--- src/rtl/mem_stage.sv ---
// Purpose : MEM stage of the pipeline; issues data-memory accesses, registers MEM/WB.
// Latency : 1 cycle for ALU, bubble and misaligned ops; 2+N cycles for memory ops (N = ack wait cycles).
// Backpr. : stall holds all upstream pipeline registers while an aligned access is outstanding.
//
// Ports
//   clock, reset            single clock, synchronous active-low reset
//   i*  (EX/MEM)            instruction, PC, PC+4, branch target, control bits, ALU result,
//                           store data, destination register, valid
//   dmem_*                  data-memory request/write-enable/address/write-data out,
//                           read-data and one-cycle ack in
//   stall                   freeze request to the upstream pipeline registers
//   redirect, oTargetPC     taken branch/jump and its target
//   o*  (MEM/WB)            registered control, status and data for write-back
module mem_stage (
  input  logic        clock,
  input  logic        reset,

  input  logic [31:0] iInstr,
  input  logic [31:0] iPC,
  input  logic [31:0] iNPC1,
  input  logic [31:0] inextPCBranch,
  input  logic        iRegWrite,
  input  logic        iMemRead,
  input  logic        iMemWrite,
  input  logic        iMemToReg,
  input  logic        iBranch,
  input  logic        iinvertzero,
  input  logic        iJump,
  input  logic        iZero,
  input  logic [31:0] iResult,
  input  logic [31:0] iB,
  input  logic [4:0]  iwriteRegWire,
  input  logic        ivalid,

  output logic        dmem_req,
  output logic        dmem_we,
  output logic [31:0] dmem_addr,
  output logic [31:0] dmem_wdata,
  input  logic [31:0] dmem_rdata,
  input  logic        dmem_ack,

  output logic        stall,
  output logic        redirect,
  output logic [31:0] oTargetPC,

  output logic        oRegWrite,
  output logic        oMemToReg,
  output logic        ovalid,
  output logic        oAddrErr,
  output logic [31:0] oReadData,
  output logic [31:0] oResult,
  output logic [31:0] oInstr,
  output logic [31:0] oPC,
  output logic [4:0]  owriteRegWire
);

  typedef enum logic {
    IDLE   = 1'b0,
    ACCESS = 1'b1
  } stateT;

  // What the MEM/WB register loads on the coming edge.
  typedef enum logic [1:0] {
    WB_PASS    = 2'd0,  // non-memory or invalid entry straight from EX/MEM
    WB_BUBBLE  = 2'd1,  // access not finished yet
    WB_DONE    = 2'd2,  // access acknowledged this cycle
    WB_ADDRERR = 2'd3   // misaligned memory op, reported without touching memory
  } wbSelT;

  // EX/MEM fields captured when an access starts. Upstream may release its
  // registers on the ack cycle, so completion must not depend on live inputs.
  typedef struct packed {
    logic [31:0] instr;
    logic [31:0] pc;
    logic [31:0] result;
    logic [31:0] storeData;
    logic [4:0]  writeReg;
    logic        regWrite;
    logic        memToReg;
    logic        memWrite;
  } memFieldsT;

  stateT     state;
  stateT     nextState;
  wbSelT     wbSel;
  logic      latchEn;
  logic      memOp;
  logic      misaligned;
  memFieldsT inFields;
  memFieldsT held;

  // Only the region bits of PC+4 feed the jump target.
  logic      unusedNpcBits;
  assign unusedNpcBits = ^iNPC1[27:0];

  assign memOp      = ivalid & (iMemRead | iMemWrite);
  assign misaligned = (iResult[1:0] != 2'b00);

  always_comb begin
    inFields           = '0;
    inFields.instr     = iInstr;
    inFields.pc        = iPC;
    inFields.result    = iResult;
    inFields.storeData = iB;
    inFields.writeReg  = iwriteRegWire;
    inFields.regWrite  = iRegWrite;
    inFields.memToReg  = iMemToReg;
    inFields.memWrite  = iMemWrite;
  end

  // ---------------------------------------------------------------------------
  // FSM: state register
  // ---------------------------------------------------------------------------
  always_ff @(posedge clock) begin
    if (!reset) begin
      state <= IDLE;
    end else begin
      state <= nextState;
    end
  end

  // ---------------------------------------------------------------------------
  // FSM: next-state logic
  // ---------------------------------------------------------------------------
  always_comb begin
    nextState = state;
    case (state)
      IDLE: begin
        if (memOp && !misaligned) begin
          nextState = ACCESS;
        end
      end
      ACCESS: begin
        if (dmem_ack) begin
          nextState = IDLE;
        end
      end
      default: nextState = IDLE;
    endcase
  end

  // ---------------------------------------------------------------------------
  // FSM: outputs and datapath controls
  // ---------------------------------------------------------------------------
  always_comb begin
    stall    = 1'b0;
    dmem_req = 1'b0;
    latchEn  = 1'b0;
    wbSel    = WB_PASS;
    case (state)
      IDLE: begin
        // dmem_ack is deliberately not looked at here.
        if (memOp) begin
          if (misaligned) begin
            wbSel = WB_ADDRERR;
          end else begin
            // Hold EX/MEM for the capture edge; nothing retires yet.
            stall   = 1'b1;
            latchEn = 1'b1;
            wbSel   = WB_BUBBLE;
          end
        end
      end
      ACCESS: begin
        dmem_req = 1'b1;
        if (dmem_ack) begin
          // Release upstream in the same cycle so the pipe advances on this edge.
          wbSel = WB_DONE;
        end else begin
          stall = 1'b1;
          wbSel = WB_BUBBLE;
        end
      end
      default: begin
        stall    = 1'b0;
        dmem_req = 1'b0;
      end
    endcase
  end

  // ---------------------------------------------------------------------------
  // Access capture: address and store data stay put until the ack.
  // ---------------------------------------------------------------------------
  always_ff @(posedge clock) begin
    if (!reset) begin
      held <= '0;
    end else if (latchEn) begin
      held <= inFields;
    end
  end

  assign dmem_addr  = held.result;
  assign dmem_wdata = held.storeData;
  assign dmem_we    = dmem_req & held.memWrite;

  // ---------------------------------------------------------------------------
  // Control transfer resolution, straight from EX/MEM.
  // ---------------------------------------------------------------------------
  assign redirect  = ivalid & ~stall & ((iBranch & (iZero ^ iinvertzero)) | iJump);
  assign oTargetPC = iJump ? {iNPC1[31:28], iInstr[25:0], 2'b00} : inextPCBranch;

  // ---------------------------------------------------------------------------
  // MEM/WB register
  // ---------------------------------------------------------------------------
  always_ff @(posedge clock) begin
    if (!reset) begin
      oRegWrite     <= 1'b0;
      oMemToReg     <= 1'b0;
      ovalid        <= 1'b0;
      oAddrErr      <= 1'b0;
      oReadData     <= '0;
      oResult       <= '0;
      oInstr        <= '0;
      oPC           <= '0;
      owriteRegWire <= '0;
    end else begin
      case (wbSel)
        WB_PASS: begin
          oInstr        <= iInstr;
          oPC           <= iPC;
          oResult       <= iResult;
          owriteRegWire <= iwriteRegWire;
          oMemToReg     <= iMemToReg;
          // An invalid entry must never write the register file.
          oRegWrite     <= ivalid & iRegWrite;
          ovalid        <= ivalid;
          oAddrErr      <= 1'b0;
          oReadData     <= '0;
        end
        WB_ADDRERR: begin
          oInstr        <= iInstr;
          oPC           <= iPC;
          oResult       <= iResult;
          owriteRegWire <= iwriteRegWire;
          oMemToReg     <= iMemToReg;
          oRegWrite     <= 1'b0;
          ovalid        <= 1'b1;
          oAddrErr      <= 1'b1;
          oReadData     <= '0;
        end
        WB_DONE: begin
          oInstr        <= held.instr;
          oPC           <= held.pc;
          oResult       <= held.result;
          owriteRegWire <= held.writeReg;
          oMemToReg     <= held.memToReg;
          oRegWrite     <= held.regWrite;
          ovalid        <= 1'b1;
          oAddrErr      <= 1'b0;
          oReadData     <= held.memWrite ? 32'd0 : dmem_rdata;
        end
        default: begin
          // Bubble: data fields keep their old contents, only the
          // qualifiers are cleared.
          ovalid        <= 1'b0;
          oRegWrite     <= 1'b0;
          oAddrErr      <= 1'b0;
        end
      endcase
    end
  end

endmodule

--- config.mk ---
export PLATFORM = ihp-sg13g2
export DESIGN_NAME = mem_stage
export DESIGN_NICKNAME = d
export VERILOG_FILES = /design/src/rtl/mem_stage.sv
export SDC_FILE = /design/constraint.sdc
export NUM_CORES = 1
export LEC_CHECK = 0
export BUFFER_PORTS_ARGS = -buffer_cell sg13g2_buf_2
export CORE_MARGIN = 22
export CORE_UTILIZATION = 57
export DETAILED_ROUTE_END_ITERATION = 7
export PLACE_DENSITY = 0.95
export SKIP_CTS_REPAIR_TIMING = 1
export SLEW_MARGIN = 40
export SYNTH_ARGS = -nofsm -noshare
export SYNTH_HDL_FRONTEND = slang
export SYNTH_SLANG_ARGS = --single-unit
--- constraint.sdc ---
create_clock -name clock -period 2 [get_ports clock]
set_clock_uncertainty 0.05 [all_clocks]
set_input_delay 0.2 -clock clock [delete_from_list [all_inputs] [get_ports clock]]
set_output_delay 0.2 -clock clock [all_outputs]
set_load 0.005 [all_outputs]
== After elaboration in Yosys (flattened, before gate mapping) ==
Index checks and enable logic that the tools add are counted.
Word-level totals
  bits of input ports: 241
  word-level logic and storage cells: 61
  output and inout bits: 237
  flip-flop bits (word level): 274
Cells by class
  reductions and logical operators: 7
  bitwise operators: 11
  eq/ne operators: 2
  muxes and demuxes: 23
Operators with widths (count)
  $pmux 32 s2: 4
  $mux 32: 2
  $pmux 1 s2: 5
  $pmux 5 s2: 1
  $mux 1: 7
  $and 1x1->1: 6
  $mux 2: 3
  $eq 2x2->1 const B: 2
  $pmux 2 s2: 1
  $reduce_bool 2->1: 2
  $reduce_or 2->1: 2
  $logic_not 2->1: 1
  $not 1->1: 2
  $or 1x1->1: 2
  $logic_and 1x1->1: 1
  $logic_not 1->1: 1
  $xor 1x1->1: 1

== Depth between registers and ports, before layout ==
Gate-level depths: netlist of run 1.
  depth in word-level cells: 7
  mapped depth: 8
  depth with buffers taken out: 4

== Worst setup path after synthesis of run 1 ==
Ideal clock, no wire load.
  kind: register to register
  from: reg state
  to: reg oInstr[22]
  library setup time: 0.126 ns
  stages on the path, launching flop included: 9
  data arrival time: 0.918 ns
  path buffers: 4
  required time: 1.824 ns
  setup slack: 0.906 ns
  clock period less this slack: 1.094 ns
  cell sequence: dfrbpq_1 -> nand2b_2 -> or4_1 -> buf_2 -> buf_8 -> buf_8 -> buf_8 -> nand2_1 -> a21oi_1
Between the ends
  longest elaborated chain between the ends: 5
  elaborated cells between the ends (all ways): 8
  classes of those cells: 2 x eq/ne; 2 x mux; 1 x bitwise; 3 x reduce/logical
RTL lines
  start, declared: line 83  | stateT state;
  start signal, assigned: line 118  | state <= nextState;
  $not 1->1
  $pmux 2 s2 (*): line 150  | case (state)
  $eq 2x2->1 or $logic_not 2->1 (tied branches): line 217  | case (wbSel)
  $reduce_or 2->1 (no source line)
  $pmux 32 s2 or $reduce_bool 2->1 (tied branches)
  end signal, assigned: line 219  | oInstr <= iInstr;
  end signal, assigned: line 231  | oInstr <= iInstr;
  end signal, assigned: line 242  | oInstr <= held.instr;
  end, declared: line 52  | output logic [31:0] oInstr,
Mark *: on every way between the ends. The rest lies on a longest branch, timed or not.
A chain may end at the register's enable or synchronous reset.

== Worst setup path after layout of run 1 ==
  from: reg state
  to: out redirect
Between the ends
  longest elaborated chain between the ends: 5
RTL lines
  $not 1->1
  $pmux 1 s2 (*): line 150
  $not 1->1 (*): line 199  | assign redirect = ivalid & ~stall & ((iBranch & (iZero ^ iinvertzero)) | iJump);
  $and 1x1->1 (*) (2 in a row): line 199
  end, declared: line 43  | output logic redirect,
Marked as above.

==> impl_metrics.yaml, run 1 <==
global_routing:
  grt_max_degree: 9
  overflow: 0
  grt_pass1_wl_um: 98800
  antenna_found_initial: 0
  grt_pass1_vias: 13500
  grt_use_total: 0.131
critical_path:
  worst_path_largest_cell_delay_ps: 220
  worst-path-buf-inv: 3
  setup.worst_path.start: "state"
  cp_max_fo: 8
  endpoint: "redirect"
  cp_data_arrival_time_ps: 1460
  required_ps: 1750
  reg2reg_slack_ps: 330
  path_delay_family: "simple AND/OR/NAND/NOR gates"
  r2r_cells: 8
  path_cells: "nand2b_2 -> nor4_2 -> buf_8 -> buf_1 -> or2_1 -> nor3_1 -> buf_2"
  cp.depth: 7
  critPathKind: "flop to output port"
  end_kind: "output port"
  cp_slowest_cell: "dfrbpq_1"
  rr_endpoint: "oResult[17]"
  worstSetupStartpointType: "flop"
  reg2reg_from: "state"
routing:
  wl_um: 71200
  vias: 14700
  wl_metal4_um: 6890
  avgViaCountPerCell: 5.92
  wl_metal2_um: 34900
  wl_per_cell_um: 28.7
  drtIter0Drc: 1320
  dr_wl_metal3_um: 29500
  ant_nets: 0
  highest_layer: "Metal4"
  first_pass_iters: 5
  drc: 0
cts:
  cts.clk_slew.worst_paths_ps: 30
  clk_latency_ps: 310
  root_buffer: "buf_8"
  cts_htree_levels: 3
  cts_tree: "built"
  numCtsBuffers: 44
  clk_path_buf_depth: 3
  cts.sinks: 274
power:
  power.clock.fraction: 0.362
  comb_power_share: 0.075
  leakage_nw: 906
  netSwitchingPower_mw: 2.35
  power_density_nw_per_um2: 409
  sw_frac_of_total: 0.170
  seq_power_share: 0.563
  p_int_mw: 11.4
  ir_worst_vdd_uv: 7350
floorplan:
  fp.dieArea_um2: 64900
  core_area_um2: 43700
  fp.dieW_um: 255
  die_h_um: 255
  num_rows: 55
  start_util: 0.579
  tap_cells: 0
  io-pin-count: 478
placed_design:
  dpl.hpwl_um: 52700
  pre_cts_ws_ps: 265
  gp_congestion: 0.646
  io_buffers: 449
  post_dp_cell_area_um2: 30800
logic_synthesis:
  synth_area_per_cell_um2: 15.4
  seq_area_frac_synth: 0.530
  ys_top_cells_by_area: "dfrbpq_1 53%, nand2_1 12%, o21ai_1 8.6%"
  synth.ff_latch_count: 274
  yosys.area.top_type: "dfrbpq_1"
  ys_warn_count: 1
  synth_cell_type_count: 23
  syn_inst: 1645
  syn_area_um2: 25300
  synth_top_area_frac: 0.530
  synth-main-ff-cell: "dfrbpq_1"
timing:
  rsz0062_at_grt: "false"
  min_period_ps: 1710
  setup_ws_ps: 291
  finalMaxSlewViolations: 0
  worstMarginPinSlew_ps: 535
  setup_viol_count_final: 0
  drv_fanout: 0
  relSlewSlack: 0.787
  finalSetupTns_ps: 0
  fmax_mhz: 585
  final_hold_viol_count: 0
  fin_crit_sh: 0.855
hold_path:
  holdPathStages: 3
  holdCritPathClass: "input pin to flop"
finish:
  final_cell_mix: "464 x buf_2, 406 x nand2_1, 274 x dfrbpq_1, 274 x tiehi, 240 x o21ai_1"
  n_fill_cell: 1655
  nets: 2716
  layout-drive-gt1-share: 0.210
  antenna_cells: 0
  final_common_cell: "buf_2"
  syn_to_final_growth_pct: 32.8
  final_core_util: 0.769
  fin_area_um2: 33600
run:
  max_cap_violations: 0
run_status:
  status: "finished, final reports clean"
sequential cells by signal, summed over array words and instances, names as in the netlist:
name	flops
oReadData	32
held	72
oRegWrite	1
oMemToReg	1
state	1
dmem_wdata	32
oResult	32
oAddrErr	1
oPC	32
oInstr	32
dmem_addr	32
ovalid	1
owriteRegWire	5
metal layers:
| metal | up-vias | track usage |
|---|---|---|
| Metal1 | 6928 | - |
| Metal2 | 6862 | 0.335 |
| Metal3 | 879 | 0.192 |
| Metal4 | 0 | 0.0139 |
| Metal5 | - | 0 |
tightest hold or removal path: stages:
cell and delay, ps:
buf_2 60, nand2_1 30, o21ai_1 40
cell families after synthesis:
logic type | count (synthesis) | synth area share
AND/OR/NAND/NOR | 524 | 0.160
other | 1 | 0.000287
XOR/XNOR | 1 | 0.000573
multiplexers | 30 | 0.0215
flip-flops | 274 | 0.530
AO/OA/AOI/OAI | 477 | 0.171
buffers and inverters | 338 | 0.116
cell usage after synthesis, types with 2 or more instances:
cell,number
mux2_1,30
nor2b_1,3
a21oi_1,237
dfrbpq_1,274
buf_1,121
inv_1,135
and2_1,3
buf_8,36
nand2_1,406
buf_4,12
and3_1,2
nand3_1,101
buf_2,34
nor3_1,3
o21ai_1,240
power by group through the flow:
| stage | clock network [mW] | registers [mW] | logic [mW] |
|---|---|---|---|
| 2_1_floorplan | 0 | 7.79 | 0.493 |
| 3_3_place_gp | 0 | 7.79 | 0.895 |
| 3_5_place_dp | 0 | 7.80 | 0.931 |
| 4_1_cts | 4.99 | 7.75 | 0.946 |
| 5_1_grt | 5.19 | 7.76 | 1.13 |
| 6_report | 4.98 | 7.75 | 1.04 |
worst min-delay path by stage:
stage	to	slack [ps]	start
global placement	dmem_addr[1]	230	dmem_addr[1]
floorplan	dmem_addr[0]	220	dmem_addr[0]
CTS	oReadData[4]	-20	dmem_rdata[4]
global route	dmem_wdata[15]	-2	iB[15]
finish	oReadData[7]	10	dmem_rdata[7]
detailed placement	dmem_wdata[29]	240	dmem_wdata[29]
layout make-up:
| type | count | area [µm²] | share of cell area |
|---|---|---|---|
| clock buffers | 50 | 2070 | 0.0616 |
| inverters | 135 | 735 | 0.0219 |
| multi-input cells | 1032 | 8940 | 0.266 |
| flip-flops and latches | 274 | 13400 | 0.399 |
| tie cells | 274 | 1990 | 0.0591 |
| repair buffers | 714 | 6460 | 0.192 |
through the flow:
| stage | total power, mW | hold WS, ps | cells |
|---|---|---|---|
| 2_1_floorplan | 8.28 | 217 | 1918 |
| 3_3_place_gp | 8.69 | 233 | 2384 |
| 3_5_place_dp | 8.73 | 240 | 2385 |
| 4_1_cts | 13.7 | -22.6 | 2435 |
| 5_1_grt | 14.1 | -2.06 | 2479 |
| 6_report | 13.8 | 9.64 | 2479 |
No activity file was read; power rests on OpenSTA's default activity.
==> run 2: changes to the inputs <==
RECOVER_POWER = 25   (was unset)
==> impl_metrics.yaml, run 2 (synthesis gave the netlist of run 1 again) <==
routing:
  wl_um: 71200
  vias: 14500
  first_pass_iters: 5
  avgViaCountPerCell: 5.85
  drtIter0Drc: 1296
  drc: 0
  ant_nets: 0
  wl_per_cell_um: 28.7
placed_design:
  dpl.hpwl_um: 52700
  gp_congestion: 0.646
  io_buffers: 449
timing:
  rsz0062_at_grt: "false"
  setup_viol_count_final: 0
  hold-worst-slack_ps: 9.06
  finalMaxSlewViolations: 0
  final_hold_viol_count: 0
  finalSetupTns_ps: 0
  relSlewSlack: 0.793
  worstMarginPinSlew_ps: 519
  fin_crit_sh: 0.874
  min_period_ps: 1750
  drv_fanout: 0
  fmax_mhz: 572
hold_path:
  holdCritPathClass: "input pin to flop"
  min_to: "oReadData[7]"
  worstHoldStart: "dmem_rdata[7]"
  holdPathStages: 3
floorplan:
  fp.dieW_um: 255
  start_util: 0.579
  num_rows: 55
  core_area_um2: 43700
  die_h_um: 255
  fp.dieArea_um2: 64900
  io-pin-count: 478
  tap_cells: 0
cts:
  cts_tree: "built"
  root_buffer: "buf_8"
  cts.sinks: 274
  clk_latency_ps: 310
  cts_htree_levels: 3
  clk_path_buf_depth: 3
  cts.clk_slew.worst_paths_ps: 30
  numCtsBuffers: 44
finish:
  largest_register_ffs: 72
  final_cell_mix: "406 x nand2_1, 338 x buf_2, 329 x buf_1"
  n_fill_cell: 1739
  syn_to_final_growth_pct: 31.9
  nets: 2716
  final_common_cell: "nand2_1"
  layout-drive-gt1-share: 0.159
  antenna_cells: 0
  regMostFlops: "held"
critical_path:
  worst-path-buf-inv: 3
  r2r_cells: 8
  worst_path_largest_cell_delay_ps: 220
  rr_endpoint: "oResult[17]"
  end_kind: "output port"
  worstSetupStartpointType: "flop"
  cp_data_arrival_time_ps: 1500
  cp_max_fo: 8
  cp.depth: 7
  required_ps: 1750
  reg2reg_from: "state"
  cp_slowest_cell: "dfrbpq_1"
  path_delay_family: "simple AND/OR/NAND/NOR gates"
  path_cells: "nand2b_1 -> nor4_2 -> buf_8 -> buf_1 -> or2_1 -> nor3_1 -> buf_2"
  reg2reg_slack_ps: 270
  critPathKind: "flop to output port"
power:
  power_density_nw_per_um2: 412
  leakage_nw: 901
  ir_worst_vdd_uv: 7360
global_routing:
  grt_use_total: 0.131
  grt_max_degree: 9
  overflow: 0
  antenna_found_initial: 0
  grt_pass1_wl_um: 98800
  grt_pass1_vias: 13500
run_status:
  status: "finished, final reports clean"
run:
  max_cap_violations: 0
-- run 2: changes by cell type in the layout (fill, tap and decap cells not counted) --
cell | previous run | this run
buf_1 | 203 | 329
buf_2 | 464 | 338
nand2b_1 | 0 | 1
nand2b_2 | 1 | 0
-- run 2: cell type report --
cell class                      count  area (µm²)  share of cell area
Timing Repair Buffer              714        6230               0.187
Tie cell                          274        1990              0.0596
Clock buffer                       50        2070              0.0621
Inverter                          135         735              0.0220
Sequential cell                   274       13400               0.402
Multi-Input combinational cell   1032        8940               0.268
-- run 2: metrics by stage --
step | area [µm²] | worst slack [ps] | instances | util | total power, mW
floorplan | 27300 | 906 | 1918 | - | 8.28
global placement | 30800 | 445 | 2384 | 0.705 | 8.69
detailed placement | 30800 | 265 | 2385 | 0.705 | 8.73
CTS | 32900 | 267 | 2435 | 0.753 | 13.7
global route | 33400 | 123 | 2479 | 0.764 | 14.1
finish | 33400 | 252 | 2479 | 0.764 | 13.7
-- run 2: how the worst max path moves through the flow --
| stage | start | end |
|---|---|---|
| global placement | state | oResult[10] |
| CTS | state | redirect |
| global route | state | redirect |
| floorplan | state | oInstr[22] |
| finish | state | redirect |
| detailed placement | iMemWrite | held[78] |
-- run 2: per-layer routing --
metal | vias up | wire, µm | global-route usage
Metal1 | 6925 | - | -
Metal2 | 6733 | 35200 | 0.335
Metal3 | 855 | 29400 | 0.192
Metal4 | 0 | 6570 | 0.0139
Metal5 | - | 0 | 0
-- run 2: power by group --
part           total [mW]  switching (mW)  internal (mW)
clock                4.98            1.69           3.30
combinational        1.01           0.582          0.430
sequential           7.75          0.0781           7.67
total                13.7            2.35           11.4
-- run 2: tightest hold or removal path: cells and delay by family --
family,cells,cell delay (ps)
buffers and inverters,1,60
AOI/OAI and AO/OA,1,40
and+or+nand+nor,1,30
==> run 3: changes to the inputs <==
BUFFER_PORTS_ARGS = unset   (was -buffer_cell sg13g2_buf_2)
CORE_UTILIZATION = 65   (was 57)
DONT_BUFFER_PORTS = 1   (was unset)
PLACE_DENSITY = 0.92   (was 0.95)
==> impl_metrics.yaml, run 3 (synthesis gave the netlist of run 1 again) <==
run_status:
  status: "finished, final reports clean"
routing:
  ant_nets: 0
  avgViaCountPerCell: 6.69
  first_pass_iters: 5
  drc: 0
  wl_um: 76000
  vias: 14200
  wl_per_cell_um: 35.7
  drtIter0Drc: 1849
critical_path:
  reg2reg_slack_ps: 170
  worstSetupStartpointType: "flop"
  critPathKind: "flop to flop"
  cp_max_fo: 8
  r2r_cells: 9
  required_ps: 2120
  end_kind: "flop"
  reg2reg_from: "state"
  cp_data_arrival_time_ps: 1950
  rr_endpoint: "oPC[26]"
hold_path:
  holdCritPathClass: "input pin to flop"
  worstHoldStart: "iResult[1]"
  holdPathStages: 2
  min_to: "oResult[1]"
global_routing:
  overflow: 0
  grt_pass1_wl_um: 87100
  antenna_found_initial: 0
  grt_pass1_vias: 11200
  use_metal2: 0.333
  busiest_layer: "Metal2"
  grt_max_degree: 106
  metal3_usage: 0.192
  grt_use_total: 0.130
  grt.metal4_usage: 0.0104
cts:
  numCtsBuffers: 44
  clk_latency_ps: 310
  cts.sinks: 274
  cts.clk_slew.worst_paths_ps: 30
  cts_htree_levels: 3
  cts_tree: "built"
  root_buffer: "buf_8"
  clk_path_buf_depth: 3
timing:
  rsz0062_at_grt: "false"
  worstMarginPinSlew_ps: 475
  min_period_ps: 1830
  relSlewSlack: 0.810
  fin_crit_sh: 0.913
  setup_viol_count_final: 0
  hold-worst-slack_ps: 29.3
  finalSetupTns_ps: 0
  fmax_mhz: 548
  final_hold_viol_count: 0
  finalMaxSlewViolations: 0
  drv_fanout: 0
finish:
  layout-drive-gt1-share: 0.0339
  final_cell_mix: "406 x nand2_1, 274 x dfrbpq_1, 274 x tiehi"
  final_common_cell: "nand2_1"
  largest_register_ffs: 72
  regMostFlops: "held"
  nets: 2363
  final_cells: 2126
  fin_area_um2: 31400
  n_fill_cell: 1238
  antenna_cells: 0
  syn_to_final_growth_pct: 24.1
floorplan:
  fp.dieArea_um2: 58300
  tap_cells: 0
  start_util: 0.653
  num_rows: 52
  io-pin-count: 478
  core_area_um2: 38800
  die_h_um: 241
  fp.dieW_um: 241
run:
  max_cap_violations: 0
power:
  ir_worst_vdd_uv: 7670
  power_density_nw_per_um2: 434
  p_total_mw: 13.6
  leakage_nw: 741
placed_design:
  dpl.hpwl_um: 47000
  dp_cells: 1902
  gp_congestion: 0.642
  io_buffers: 0
  post_dp_cell_area_um2: 26500
## run 3: where the power goes
group	switching, mW	internal (mW)
registers	0.136	7.67
clock network	1.71	3.30
logic	0.462	0.370
## run 3: area by class of cell
type	count	area (µm²)	share of cell area
multi-input combinational	1032	8950	0.285
inverter	135	735	0.0234
sequential	274	13400	0.427
tie	274	1990	0.0633
timing repair buffer	361	4260	0.136
clock buffer	50	2070	0.0659
## run 3: worst max-delay path by stage
stage,start,endpoint,slack (ps),cells after the start
floorplan,state,oInstr[22],910,8
global placement,state,oInstr[21],180,7
detailed placement,state,oReadData[10],120,5
CTS,state,redirect,-110,6
global route,state,oPC[26],50,9
finish,state,oPC[26],170,9
## run 3: worst max-delay path: stages, from the launching register on
cell	delay [ps]
dfrbpq_1	270
buf_1	210
buf_1	210
buf_1	210
buf_1	190
buf_1	200
nand3_1	150
o21ai_1	70
nand2_1	80
a21oi_1	70
## run 3: metal layers
layer   vias up  wire [µm]
Metal2     6763      36500
Metal4       30       8270
Metal3     1185      31100
Metal1     6238          -
Metal5        -        121
## run 3: stage by stage
| stage | utilization | setup WS [ps] |
|---|---|---|
| floorplan | - | 906 |
| detailed placement | 0.684 | 119 |
| global placement | 0.684 | 179 |
| global route | 0.810 | 50.3 |
| CTS | 0.738 | -108 |
| finish | 0.810 | 174 |
